**src/rtl/task_stream_packet_buffer.sv**
```systemverilog
// task_stream_packet_buffer: store-and-forward packet FIFO; define TSB_DROP_OVERSIZE_EN to drop oversize packets instead of truncating them
module task_stream_packet_buffer #(
  parameter int DATA_W = 8,
  parameter int DEPTH  = 16,
  parameter int CNT_W  = $clog2(DEPTH + 1)
) (
  input  logic              i_clk,
  input  logic              i_rst_n,
  input  logic              i_tdata_valid,
  input  logic [DATA_W-1:0] i_tdata,
  input  logic              i_tdata_last,
  output logic              o_tready,
  output logic              o_data_valid,
  output logic [DATA_W-1:0] o_data,
  output logic              o_data_last,
  input  logic              i_data_ready,
  output logic              o_busy,
  output logic              o_empty,
  output logic [CNT_W-1:0]  o_count,
  output logic              o_overflow
);
  localparam int PTR_W = $clog2(DEPTH);
  typedef enum logic [1:0] {s_IDLE, s_LOAD, s_DISCARD, s_SEND} state_t;
  state_t r_state, w_next_state;
  logic [DATA_W-1:0] r_mem [DEPTH];
  logic [PTR_W-1:0] r_wr_ptr, r_rd_ptr;
  logic [CNT_W-1:0] r_count;
  logic r_tready, r_overflow;
  logic w_accept, w_xfer, w_wr, w_end, w_flush;
  assign w_accept     = i_tdata_valid && r_tready;
  assign w_wr         = (r_state == s_LOAD) && w_accept;
  assign w_end        = (r_state == s_DISCARD) && w_accept && i_tdata_last;
  assign o_tready     = r_tready;
  assign o_overflow   = r_overflow;
  assign o_count      = r_count;
  assign o_empty      = r_count == '0;
  assign o_busy       = r_state != s_IDLE;
  assign o_data       = r_mem[r_rd_ptr];
  assign o_data_valid = (r_state == s_SEND) && !o_empty;
  assign o_data_last  = o_data_valid && (r_count == CNT_W'(1));
  assign w_xfer       = o_data_valid && i_data_ready;
`ifdef TSB_DROP_OVERSIZE_EN
  assign w_flush = w_end;
`else
  assign w_flush = 1'b0;
`endif
  // next-state: IDLE bubble, load until last or full, discard tail, send
  always_comb begin
    w_next_state = r_state;
    case (r_state)
      s_IDLE:    w_next_state = s_LOAD;
      s_LOAD:    w_next_state = !w_accept ? s_LOAD : i_tdata_last ? s_SEND :
                                (r_count == CNT_W'(DEPTH - 1)) ? s_DISCARD : s_LOAD;
`ifdef TSB_DROP_OVERSIZE_EN
      s_DISCARD: w_next_state = w_end ? s_IDLE : s_DISCARD;
`else
      s_DISCARD: w_next_state = w_end ? s_SEND : s_DISCARD;
`endif
      s_SEND:    w_next_state = (w_xfer && o_data_last) ? s_IDLE : s_SEND;
      default:   w_next_state = s_IDLE;
    endcase
  end
  // state, registered ready/overflow, pointers and occupancy
  always_ff @(posedge i_clk or negedge i_rst_n) begin
    if (!i_rst_n) begin
      r_state    <= s_IDLE;
      r_tready   <= 1'b0;
      r_overflow <= 1'b0;
      r_wr_ptr   <= '0;
      r_rd_ptr   <= '0;
      r_count    <= '0;
    end else begin
      r_state    <= w_next_state;
      r_tready   <= (w_next_state == s_LOAD) || (w_next_state == s_DISCARD);
      r_overflow <= w_end;
      r_wr_ptr   <= w_flush ? '0 : w_wr ? r_wr_ptr + PTR_W'(1) : r_wr_ptr;
      r_rd_ptr   <= w_flush ? '0 : w_xfer ? r_rd_ptr + PTR_W'(1) : r_rd_ptr;
      r_count    <= w_flush ? '0 : w_wr ? r_count + CNT_W'(1) : w_xfer ? r_count - CNT_W'(1) : r_count;
    end
  end
  // storage array, written only while loading
  always_ff @(posedge i_clk) begin
    if (w_wr) r_mem[r_wr_ptr] <= i_tdata;
  end
endmodule

```
**config.mk**
```make
export PLATFORM = ihp-sg13g2
export DESIGN_NAME = task_stream_packet_buffer
export DESIGN_NICKNAME = d
export VERILOG_FILES = /design/src/rtl/task_stream_packet_buffer.sv
export SDC_FILE = /design/constraint.sdc
export NUM_CORES = 1
export LEC_CHECK = 0
export BUFFER_PORTS_ARGS = -buffer_cell sg13g2_buf_1
export CELL_PAD_IN_SITES_DETAIL_PLACEMENT = 0
export CELL_PAD_IN_SITES_GLOBAL_PLACEMENT = 1
export CORE_MARGIN = 35
export CORE_UTILIZATION = 55
export CTS_BUF_LIST = sg13g2_buf_16
export CTS_CLUSTER_DIAMETER = 60
export CTS_CLUSTER_SIZE = 4
export DETAILED_ROUTE_END_ITERATION = 6
export GPL_TIMING_DRIVEN = 0
export HOLD_SLACK_MARGIN = 0.15
export MAX_ROUTING_LAYER = Metal4
export PLACE_DENSITY_LB_ADDON = 0.1
export SYNTH_ARGS = -nofsm -noshare
export SYNTH_HDL_FRONTEND = slang
export SYNTH_SLANG_ARGS = --single-unit
```
**constraint.sdc**
```tcl
create_clock -name i_clk -period 2.4 [get_ports i_clk]
set_input_delay 0.12 -clock i_clk [delete_from_list [all_inputs] [get_ports i_clk]]
set_output_delay 0.12 -clock i_clk [all_outputs]
set_load 0.05 [all_outputs]
```
**ihp-sg13g2_excerpts/config.mk**
```make
# Excerpt of ihp-sg13g2/config.mk
# A value set with ?= is a default, which the design's own settings replace.
export DONT_USE_CELLS += \
sg13g2_lgcp_1 \
sg13g2_sighold \
sg13g2_slgcp_1 \
sg13g2_dfrbp_2
export MIN_ROUTING_LAYER    ?= Metal2
export MAX_ROUTING_LAYER    ?= Metal5
```
**ihp-sg13g2_excerpts/tech.lef**
```lef
# Excerpt of ihp-sg13g2/lef/sg13g2_tech.lef
LAYER Metal1
  TYPE ROUTING ;
  DIRECTION HORIZONTAL ;
  PITCH 0.42 ;
  WIDTH 0.16 ;
END Metal1
LAYER Metal2
  TYPE ROUTING ;
  DIRECTION VERTICAL ;
  PITCH 0.48 ;
  WIDTH 0.20 ;
END Metal2
LAYER Metal3
  TYPE ROUTING ;
  DIRECTION HORIZONTAL ;
  PITCH 0.42 ;
  WIDTH 0.20 ;
END Metal3
LAYER Metal4
  TYPE ROUTING ;
  DIRECTION VERTICAL ;
  PITCH 0.48 ;
  WIDTH 0.20 ;
END Metal4
LAYER Metal5
  TYPE ROUTING ;
  DIRECTION HORIZONTAL ;
  PITCH 0.42 ;
  WIDTH 0.20 ;
END Metal5
# Excerpt of ihp-sg13g2/lef/sg13g2_stdcell.lef
SITE CoreSite
  CLASS CORE ;
  SIZE 0.48 BY 3.78 ;
END CoreSite
```
**ihp-sg13g2_excerpts/setRC.tcl**
```tcl
# Excerpt of ihp-sg13g2/setRC.tcl
# kohm/um and pF/um, for estimates until the routed wires are extracted.
set_layer_rc -layer Metal2 -resistance 2.53519E-03 -capacitance 1.69121E-04
set_layer_rc -layer Metal3 -resistance 1.54329E-03 -capacitance 1.82832E-04
set_layer_rc -layer Metal4 -resistance 6.31424E-04 -capacitance 1.66454E-04
set_layer_rc -layer Metal5 -resistance 6.84051E-04 -capacitance 8.57431E-05
set_wire_rc -signal -resistance 2.07259E-03 -capacitance 1.73072E-04
set_wire_rc -clock -resistance 2.48603E-03 -capacitance 1.44812E-04
```
**ihp-sg13g2_excerpts/cells.lib**
```liberty
/* Excerpt of the cell library that the flow read, with its values unchanged. Cells: for some kinds
   of gate, the type with the most instances after synthesis of the first run. It also covers part
   of the worst setup path after synthesis of the first run. Some of that path's arcs have their
   delay table, in full. The other tables are samples, cut to their first index points. Everything
   else is left out. */
/* ihp-sg13g2/lib/sg13g2_stdcell_typ_1p20V_25C.lib */
library (sg13g2_stdcell_typ_1p20V_25C) {
  delay_model : table_lookup;
  capacitive_load_unit (1,pf);
  leakage_power_unit : "1pW";
  time_unit : "1ns";
  voltage_unit : "1V";
  nom_temperature : 25;
  nom_voltage : 1.2;
  operating_conditions (sg13g2_stdcell_typ_1p20V_25C) {
    process : 1;
    temperature : 25;
    voltage : 1.2;
  }
  lu_table_template (TIMING_DELAY_7x7ds1) {
    variable_1 : input_net_transition;
    variable_2 : total_output_net_capacitance;
  }
  power_lut_template (passive_POWER_7x1ds1) {
    variable_1 : input_transition_time;
  }
  cell (sg13g2_a21oi_1) {
    area : 9.072;
    pin (Y) {
      direction : "output";
      function : "!((A1*A2)+B1)";
      max_capacitance : 0.3;
      timing () {
        related_pin : "A2";
        timing_sense : negative_unate;
        timing_type : combinational;
        cell_rise (TIMING_DELAY_7x7ds1) {
          index_1 ("0.0186, 0.0966, 0.174, 0.3294, 0.6408, 1.263, 2.5074");
          index_2 ("0.001, 0.0234, 0.039, 0.0648, 0.108, 0.18, 0.3");
          values ( \
            "0.0549455, 0.186451, 0.276798, 0.42621, 0.675843, 1.09195, 1.7847", \
            "0.0831245, 0.219637, 0.310125, 0.459486, 0.709508, 1.12567, 1.81979", \
            "0.100136, 0.247476, 0.338835, 0.488364, 0.738427, 1.15533, 1.84734", \
            "0.12236, 0.296557, 0.393826, 0.546295, 0.796906, 1.21322, 1.90683", \
            "0.149599, 0.375366, 0.487611, 0.654506, 0.914106, 1.33362, 2.02739", \
            "0.180584, 0.486707, 0.627909, 0.826543, 1.11728, 1.56075, 2.26428", \
            "0.221985, 0.635455, 0.826465, 1.08257, 1.43728, 1.94731, 2.70578" \
          );
        }
      }
    }
    pin (A1) {
      direction : "input";
      capacitance : 0.00301392;
    }
    pin (A2) {
      direction : "input";
      capacitance : 0.00304949;
    }
    pin (B1) {
      direction : "input";
      capacitance : 0.00287829;
    }
  }
  cell (sg13g2_dfrbpq_1) {
    area : 48.9888;
    cell_leakage_power : 510.516;
    pin (Q) {
      direction : "output";
      function : "IQ";
      max_capacitance : 0.3;
    }
    pin (CLK) {
      direction : "input";
      capacitance : 0.00276968;
      internal_power () {
        rise_power (passive_POWER_7x1ds1) {
          index_1 ("0.0186, 0.0966, 0.174");
          values ( \
            "0.0110468, 0.0106605, 0.0106869" \
          );
        }
      }
    }
    pin (D) {
      direction : "input";
      capacitance : 0.00141962;
    }
    pin (RESET_B) {
      direction : "input";
      capacitance : 0.00508666;
    }
    ff (IQ,IQN) {
      clear : "RESET_B'";
      clocked_on : "CLK";
      next_state : "D";
    }
  }
  cell (sg13g2_mux2_1) {
    area : 18.144;
    cell_leakage_power : 246.339;
    pin (X) {
      direction : "output";
      function : "(!S*A0)+(S*A1)";
      max_capacitance : 0.3;
    }
    pin (A0) {
      direction : "input";
      capacitance : 0.00278055;
    }
    pin (A1) {
      direction : "input";
      capacitance : 0.00288461;
    }
    pin (S) {
      direction : "input";
      capacitance : 0.00505031;
    }
  }
  cell (sg13g2_nand2_1) {
    area : 7.2576;
    pin (Y) {
      direction : "output";
      function : "!(A*B)";
      max_capacitance : 0.3;
      timing () {
        related_pin : "B";
        timing_sense : negative_unate;
        timing_type : combinational;
        cell_fall (TIMING_DELAY_7x7ds1) {
          index_1 ("0.0186, 0.0966, 0.174, 0.3294, 0.6408, 1.263, 2.5074");
          index_2 ("0.001, 0.0234, 0.039, 0.0648, 0.108, 0.18, 0.3");
          values ( \
            "0.0350609, 0.128175, 0.191859, 0.297118, 0.473446, 0.766725, 1.25585", \
            "0.0596944, 0.16506, 0.229528, 0.335047, 0.5114, 0.805367, 1.2942", \
            "0.0739712, 0.196359, 0.264002, 0.370969, 0.547623, 0.84148, 1.33094", \
            "0.0923331, 0.247586, 0.323694, 0.43819, 0.618674, 0.913244, 1.40263", \
            "0.116725, 0.327295, 0.421046, 0.55329, 0.750662, 1.05624, 1.54838", \
            "0.151386, 0.445147, 0.56843, 0.735453, 0.970356, 1.31214, 1.83084", \
            "0.202186, 0.606791, 0.781096, 1.00635, 1.30755, 1.72415, 2.31785" \
          );
        }
      }
    }
    pin (A) {
      direction : "input";
      capacitance : 0.00288593;
    }
    pin (B) {
      direction : "input";
      capacitance : 0.00297812;
    }
  }
  cell (sg13g2_nor3_1) {
    area : 9.072;
    pin (Y) {
      direction : "output";
      function : "!(A+B+C)";
      max_capacitance : 0.3;
      timing () {
        related_pin : "A";
        timing_sense : negative_unate;
        timing_type : combinational;
        cell_fall (TIMING_DELAY_7x7ds1) {
          index_1 ("0.0186, 0.0966, 0.174, 0.3294, 0.6408, 1.263, 2.5074");
          index_2 ("0.001, 0.0234, 0.039, 0.0648, 0.108, 0.18, 0.3");
          values ( \
            "0.0278029, 0.0786997, 0.112268, 0.167292, 0.258999, 0.411497, 0.665395", \
            "0.0590057, 0.125673, 0.161481, 0.217407, 0.309087, 0.461483, 0.715203", \
            "0.0774816, 0.161785, 0.203353, 0.263944, 0.358093, 0.510699, 0.764345", \
            "0.102843, 0.216692, 0.26917, 0.342482, 0.448096, 0.60715, 0.861856", \
            "0.136892, 0.296937, 0.368279, 0.46441, 0.595926, 0.780998, 1.05418", \
            "0.17963, 0.408639, 0.510187, 0.642554, 0.821055, 1.05737, 1.38524", \
            "0.229591, 0.550907, 0.699447, 0.892119, 1.14014, 1.46802, 1.89721" \
          );
        }
      }
    }
    pin (A) {
      direction : "input";
      capacitance : 0.00301098;
    }
    pin (B) {
      direction : "input";
      capacitance : 0.00302226;
    }
    pin (C) {
      direction : "input";
      capacitance : 0.00289876;
    }
  }
  cell (sg13g2_o21ai_1) {
    area : 9.072;
    cell_leakage_power : 126.64;
    pin (Y) {
      direction : "output";
      function : "!((A1+A2)*B1)";
      max_capacitance : 0.3;
    }
    pin (A1) {
      direction : "input";
      capacitance : 0.00337155;
    }
    pin (A2) {
      direction : "input";
      capacitance : 0.0033406;
    }
    pin (B1) {
      direction : "input";
      capacitance : 0.00320963;
    }
  }
}
```
== Use of the excerpt's cells after synthesis of the first run ==
Instances and area
  dfrbpq_1: number 145, area of all instances 7103.4 um^2
  mux2_1: number 115, area of all instances 2086.6 um^2
  o21ai_1: number 27, area of all instances 244.9 um^2
  nand2_1: number 25, area of all instances 181.4 um^2
  a21oi_1: number 8, area of all instances 72.6 um^2
  nor3_1: number 3, area of all instances 27.2 um^2
  types not in the excerpt (28): number 199, area of all instances 2995.5 um^2
  total: number 522, area of all instances 12711.6 um^2

== Cell delays on the worst setup path before layout of the first run ==
Ideal clock, no wire load.
Launch
  path type: register -> register
  launch clock arrival: 0.0000 ns
Arcs
  dfrbpq_1: pins CLK->Q, transitions rise->rise, slew at the input 0.0000 ns, fanout 2, load capacitance 0.0527 pF, cell delay 0.2938 ns, arrival at the output 0.2938 ns
  buf_2: pins A->X, transitions rise->rise, slew at the input 0.2204 ns, fanout 7, load capacitance 0.0220 pF, cell delay 0.1621 ns, arrival at the output 0.4560 ns
  nor3_1: pins A->Y, transitions rise->fall, slew at the input 0.0622 ns, fanout 3, load capacitance 0.0080 pF, cell delay 0.0640 ns, arrival at the output 0.5199 ns
  a21oi_1: pins A2->Y, transitions fall->rise, slew at the input 0.0832 ns, fanout 3, load capacitance 0.0557 pF, cell delay 0.4010 ns, arrival at the output 0.9209 ns
  nand2_1: pins B->Y, transitions rise->fall, slew at the input 0.4791 ns, fanout 6, load capacitance 0.0206 pF, cell delay 0.2635 ns, arrival at the output 1.1844 ns
  o21ai_1: pins A1->Y, transitions fall->rise, slew at the input 0.1879 ns, fanout 1, load capacitance 0.0052 pF, cell delay 0.1486 ns, arrival at the output 1.3331 ns
  xor2_1: pins B->X, transitions rise->rise, slew at the input 0.1034 ns, fanout 1, load capacitance 0.0014 pF, cell delay 0.1104 ns, arrival at the output 1.4435 ns
At the end point
  arrival: 1.4435 ns
  data required time: 2.2694 ns
  setup slack: 0.8259 ns

==> results by group, run 1 <==
Floorplan
  – Tap Cells: 0
  – IO Count: 32
  – Num rows: 39
  – Chip height: 222 µm
  – Core area: 22,400 µm²
  – Initial Util: 0.568
  – Die width: 222 µm
  – Die area: 49,300 µm²

Synthesis
  – Sequential share of the synthesized area: 0.559
  – Synthesized area per cell: 24.4 µm²
  – Synth area leaders: dfrbpq_1, mux2_1, mux4_1
  – Cell area after synthesis: 12,700 µm²
  – Synth top area share: 0.559
  – Cell count after synthesis: 522
  – Post-synth top area cell: dfrbpq_1
  – Seq cells post-synth: 145
  – Synth warn: 1
  – Number of distinct library cells after synthesis: 34

Timing
  – Clock Skews: 0.0110 ns
  – Worst hold slack: 0.268 ns
  – Final Setup Violations: 0
  – Final Worst Setup Slack: 0.145 ns
  – Fin crit period: 2.25 ns
  – Max-fanout violation count: 1
  – Setup TNS: 0 ns
  – Relative slew slack: 0.843
  – Fin crit share: 0.939
  – Final slew viol count: 0
  – Hold Violations, Final: 0
  – RSZ-0062 raised after global routing: no
  – Tightest Pin Transition: 0.394 ns
  – Fmax: 444 MHz

Power and ir drop
  – P per Cell Area: 665 nW/µm²
  – P_leak: 517 nW
  – Worst vdd ir: 0.00593 V
  – Tot Pwr: 10.9 mW

Layout
  – Commonest non-fill, non-tap cell in the layout: dfrbpq_1
  – Inserted Diodes: 0
  – Fin util: 0.736
  – Share of layout cells above drive strength 1: 0.140
  – Final Non-Filler Cells: 771
  – Design Area, Final: 16,500 µm²
  – Synth-to-Final Area Change: 29.5%
  – Footprint of the multi-input gates: 4960 µm²
  – Layout Nets: 771
  – # fillers: 880
  – Commonest cells after routing, fill and taps aside: dfrbpq_1, tiehi, mux2_1, buf_1, buf_16
  – Storage cell area: 7100 µm²

Placement
  – Post-Place Cell Area: 14,000 µm²
  – Port bufs: 23
  – Inst Count DP: 696
  – Dpl hpwl: 17.1 mm
  – Gp weighted congestion: 0.603
  – Dpl ws: 0.363 ns

Route
  – Wire length per cell: 32.1 µm
  – Routed via count: 4,472
  – Drt first pass iters: 4
  – DRC: 0
  – Vias per cell: 5.80
  – Starting DRT DRC Count: 213
  – Post-route ant nets: 0
  – Routed WL: 24.7 mm

Critical path
  – CP dominant cell by count: buf_1
  – Worst path required time: 2.28 ns
  – CP max stage delay: 0.35 ns
  – Worst setup EP type: output port
  – Crit Path Max Fanout: 8
  – Worst path slowest cell: buf_1
  – Worst path cell trace: buf_2, buf_1, buf_2, buf_1, mux4_1, a22oi_1, nand2_1, buf_1
  – CP Class: reg2out
  – Top delay family on crit path: buffers and inverters
  – Crit path buffers/inverters: 5
  – Worst path arrival time: 2.13 ns
  – Startpoint types: flip-flop

Global route
  – Grt ovf: 0
  – Vias in the first global route: 4,913
  – Largest net degree at the start of global routing: 17
  – GR Util All Layers: 0.0942
  – Initial antenna violation count: 0
  – First-pass GRT wire length: 37.0 mm

Clocking
  – Worst-path clk slew: 0.02 ns
  – Clock Root Buffer: buf_16
  – Total setup buffers inserted after CTS: 0
  – CTS tree: done
  – Clock sink count: 145
  – Htree depth: 5
  – Cts bufs inserted: 49
  – Worst-skew pair later-pin latency: 0.29 ns
  – Clk buf depth: 3

Job
  – Max_cap viols: 0

Run status
  – Failing checks: max-fanout violations
  – Status: finished, violations left

Hold path
  – Hold WC Path Type: in2reg
## synthesized netlist by cell type (all sizes together)
library cell and instances:
mux2 139, a22oi 3, and2 9, nand2 26, or2 3, a21o 2
buf 52, nor4 1, nand3 7, dfrbpq 145, a221oi 5, a21oi 8
inv 5, nand2b 14, and4 1, tiehi 1, nand4 2, nor2b 16
xnor2 8, nor2 13, nor3 6, or3 1, o21ai 27, mux4 23
xor2 5
## kinds of logic (layout without fill, tap and decap cells)
logic type | Yosys count | count (layout) | synth area share
buffers and inverters | 57 | 179 | 0.0508
AND/OR/NAND/NOR | 99 | 99 | 0.0689
XOR/XNOR | 13 | 13 | 0.0148
flip-flops | 145 | 145 | 0.559
AO/OA/AOI/OAI | 45 | 45 | 0.0352
other | 1 | 128 | 0.000571
multiplexers | 162 | 162 | 0.271
## layer usage
metal,track usage,vias to the layer above,wire [µm]
Metal4,0,0,376
Metal5,-,-,0
Metal2,0.163,2082,13000
Metal3,0.114,47,11400
Metal1,-,2343,-
## registers in the layout (all words and copies together) (netlist names)
register	flops
o_count	5
o_overflow	1
o_tready	1
r_mem	128
r_rd_ptr	4
r_state	2
r_wr_ptr	4
## worst reg2reg max path, stage delays in order, from the launching register on
cell and delay (ns):
dfrbpq_1 0.16, buf_1 0.08, buf_2 0.10, buf_1 0.31
buf_1 0.18, buf_1 0.30, nand4_1 0.20, xnor2_1 0.12
## power by group
part | internal (mW) | total [mW] | switching [mW]
combinational | 1.24 | 2.52 | 1.28
clock | 2.97 | 4.01 | 1.04
sequential | 4.18 | 4.41 | 0.237
total | 8.39 | 10.9 | 2.55
## final cells by class
cell class                      count  share of cell area
Clock inverter                     15             0.00496
Clock buffer                       49               0.135
Buffer                             52              0.0376
Timing Repair Buffer               58              0.0317
Tie cell                          128              0.0564
Inverter                            5             0.00165
Multi-Input combinational cell    319               0.301
Sequential cell                   145               0.432
## path summary, 6_finish.rpt
check / from / endpoint / slack (ns) / depth (start not counted)
worst max register to register: r_rd_ptr[1] / r_rd_ptr[3] / 0.82 / 7
worst min-delay path: i_tdata_valid / r_wr_ptr[0] / 0.27 / 5
worst max-delay path: r_rd_ptr[0] / o_data[5] / 0.15 / 8
max in group asynchronous: i_rst_n / r_rd_ptr[0] / 1.36 / 4
min in group asynchronous: i_rst_n / r_wr_ptr[3] / 0.43 / 2
worst min register to register: r_mem[5][3] / r_mem[5][3] / 0.31 / 1
## timing repair
| action | CTS | global route |
|---|---|---|
| endpoints found under the hold margin | 55 | 0 |
| hold buffers | 11 | 0 |
| setup endpoints to repair | 0 | 3 |
| resized for setup | 0 | 1 |
Note: power is estimated with default switching activity, not from simulation.
==> run 2, diff against run 1 <==
- BUFFER_PORTS_ARGS: -buffer_cell sg13g2_buf_1 -> -buffer_cell sg13g2_buf_2
- CTS_BUF_LIST: sg13g2_buf_16 -> sg13g2_buf_4
- RECOVER_POWER: not set -> 50
==> run 2 against run 1 <==
  * The flow still finishes with violations (max-fanout violations)
  * Via count is 2.1% higher
  * Cell count is 0.26% higher
  * Register-to-register slack worse by 0.63 ns
  * Die area stayed put
  * First-iteration DRC count is 9.4% lower
  * Core utilization is 7.0 points lower
  * Flip-flop and latch count stayed put
  * Design area is 9.5% lower
  * Sequential power hardly changed
  * Critical path depth stayed put
  * Setup slack better by 0.045 ns
==> results by group, run 2 (synthesized netlist as in run 1, its figures left out) <==
Floorplan
  – Chip height: 222 µm
  – Num rows: 39
  – IO Count: 32
  – Die width: 222 µm
  – Tap Cells: 0
  – Core area: 22,400 µm²
  – Initial Util: 0.568
  – Die area: 49,300 µm²

Timing
  – Hold Violations, Final: 0
  – Fin crit period: 2.21 ns
  – Relative slew slack: 0.831
  – Final slew viol count: 0
  – Clock Skews: 0.0104 ns
  – Tightest Pin Transition: 0.423 ns
  – RSZ-0062 raised after global routing: no
  – Fmax: 453 MHz
  – Fin crit share: 0.921
  – Max-fanout violation count: 1
  – Setup TNS: 0 ns
  – Final Setup Violations: 0

Placement
  – Gp weighted congestion: 0.603
  – Dpl hpwl: 17.2 mm
  – Port bufs: 23
  – Post-Place Cell Area: 14,000 µm²

Power and ir drop
  – Tot Pwr: 8.29 mW
  – P per Cell Area: 557 nW/µm²
  – Worst vdd ir: 0.00909 V
  – P_leak: 555 nW

Hold path
  – Hold Path Cell Cnt: 1
  – Hold WC Path Type: reg2reg

Route
  – Starting DRT DRC Count: 193
  – Drt first pass iters: 4
  – Metal2 wire length: 13.0 mm
  – Post-route ant nets: 0
  – Max layer used: Metal4
  – Vias per cell: 5.91
  – Routed WL: 24.6 mm
  – Routed wire length on Metal3: 11.1 mm
  – DRC: 0
  – Routed via count: 4,567
  – Metal4 wire len: 480 µm
  – Wire length per cell: 31.8 µm

Critical path
  – Worst path cell trace: buf_1, buf_1, buf_1, buf_1, mux4_1, a22oi_1, nand2_1, buf_2
  – Startpoint types: flip-flop
  – Cell depth of the worst setup path: 8
  – Worst setup EP type: output port
  – Worst path slowest cell: mux4_1
  – Crit Path Max Fanout: 8
  – CP max stage delay: 0.30 ns
  – CP Class: reg2out
  – Register-to-Register Path Depth: 8
  – Top delay family on crit path: buffers and inverters
  – Crit path buffers/inverters: 5
  – Worst path arrival time: 2.09 ns
  – CP dominant cell by count: buf_1
  – Worst path required time: 2.28 ns

Clocking
  – Clk buf depth: 3
  – CTS tree: done
  – Clock Root Buffer: buf_4
  – Worst-path clk slew: 0.04 ns
  – Clock sink count: 145
  – Cts bufs inserted: 49
  – Htree depth: 5
  – Total setup buffers inserted after CTS: 0
  – Worst-skew pair later-pin latency: 0.40 ns

Global route
  – Vias in the first global route: 4,821
  – Largest net degree at the start of global routing: 17
  – First-pass GRT wire length: 36.4 mm
  – Initial antenna violation count: 0
  – GR Util All Layers: 0.0930
  – Grt ovf: 0

Layout
  – Share of layout cells above drive strength 1: 0.138
  – Max FFs per register: 128
  – Most flop-heavy register: r_mem
  – Commonest cells after routing, fill and taps aside: dfrbpq_1, tiehi, mux2_1, buf_1, buf_4
  – Layout Nets: 773
  – Commonest non-fill, non-tap cell in the layout: dfrbpq_1
  – Synth-to-Final Area Change: 17.1%
  – Design Area, Final: 14,900 µm²
  – Inserted Diodes: 0

Run status
  – Status: finished, violations left
  – Failing checks: max-fanout violations

Job
  – Max_cap viols: 0
run 2: changes by cell type in the layout (fill, tap and decap cells not counted):
cell / before / now
nor3_1: 3 / 6
nor3_2: 3 / 0
nand2_1: 25 / 26
buf_4: 10 / 51
dlygate4sd3_1: 11 / 14
nor2b_2: 2 / 1
nor2b_1: 14 / 15
buf_16: 50 / 0
buf_1: 71 / 66
buf_2: 10 / 23
nand2_2: 1 / 0
run 2: cell type report:
class | count | area, µm²
Fill cell | 1036 | 7470
Sequential cell | 145 | 7100
Multi-Input combinational cell | 319 | 4930
Tie cell | 128 | 929
Clock buffer | 49 | 711
Timing Repair Buffer | 60 | 579
Buffer | 52 | 532
Clock inverter | 15 | 81.6
Inverter | 5 | 27.2
run 2: timing repair:
action                                  4_1_cts  5_1_grt
endpoints found under the setup margin        2        4
endpoints found under the hold margin        79        0
resized for setup                             1        2
hold buffers                                 13        0
run 2: worst paths after layout:
check | end | slack, ns | start
setup / recovery | o_data[5] | 0.19 | r_rd_ptr[0]
hold / removal | o_count[4] | 0.31 | o_count[4]
setup reg to reg | r_mem[6][4] | 0.19 | r_state[0]
hold reg to reg | o_count[4] | 0.31 | o_count[4]
max in group asynchronous | o_overflow | 1.73 | i_rst_n
min in group asynchronous | r_rd_ptr[3] | 0.34 | i_rst_n
run 2: routing by layer:
| layer | track usage | vias up |
|---|---|---|
| Metal1 | - | 2344 |
| Metal2 | 0.163 | 2137 |
| Metal3 | 0.111 | 86 |
| Metal4 | 0.000974 | 0 |
| Metal5 | - | - |
run 2: report_power, final:
group          switching (mW)  internal (mW)
logic                    1.25           1.25
clock network           0.643          0.763
registers               0.230           4.16
run 2: per-stage QoR:
| stage | instances | hold WS, ns | setup WS [ns] | utilization |
|---|---|---|---|---|
| finish | 773 | 0.311 | 0.190 | 0.666 |
| global route | 773 | 0.327 | 0.00889 | 0.666 |
| CTS | 773 | 0.283 | 0.0651 | 0.672 |
| detailed placement | 696 | 0.296 | 0.411 | 0.627 |
| global placement | 672 | 0.296 | 0.776 | 0.619 |
| floorplan | 649 | 0.217 | 0.826 | - |
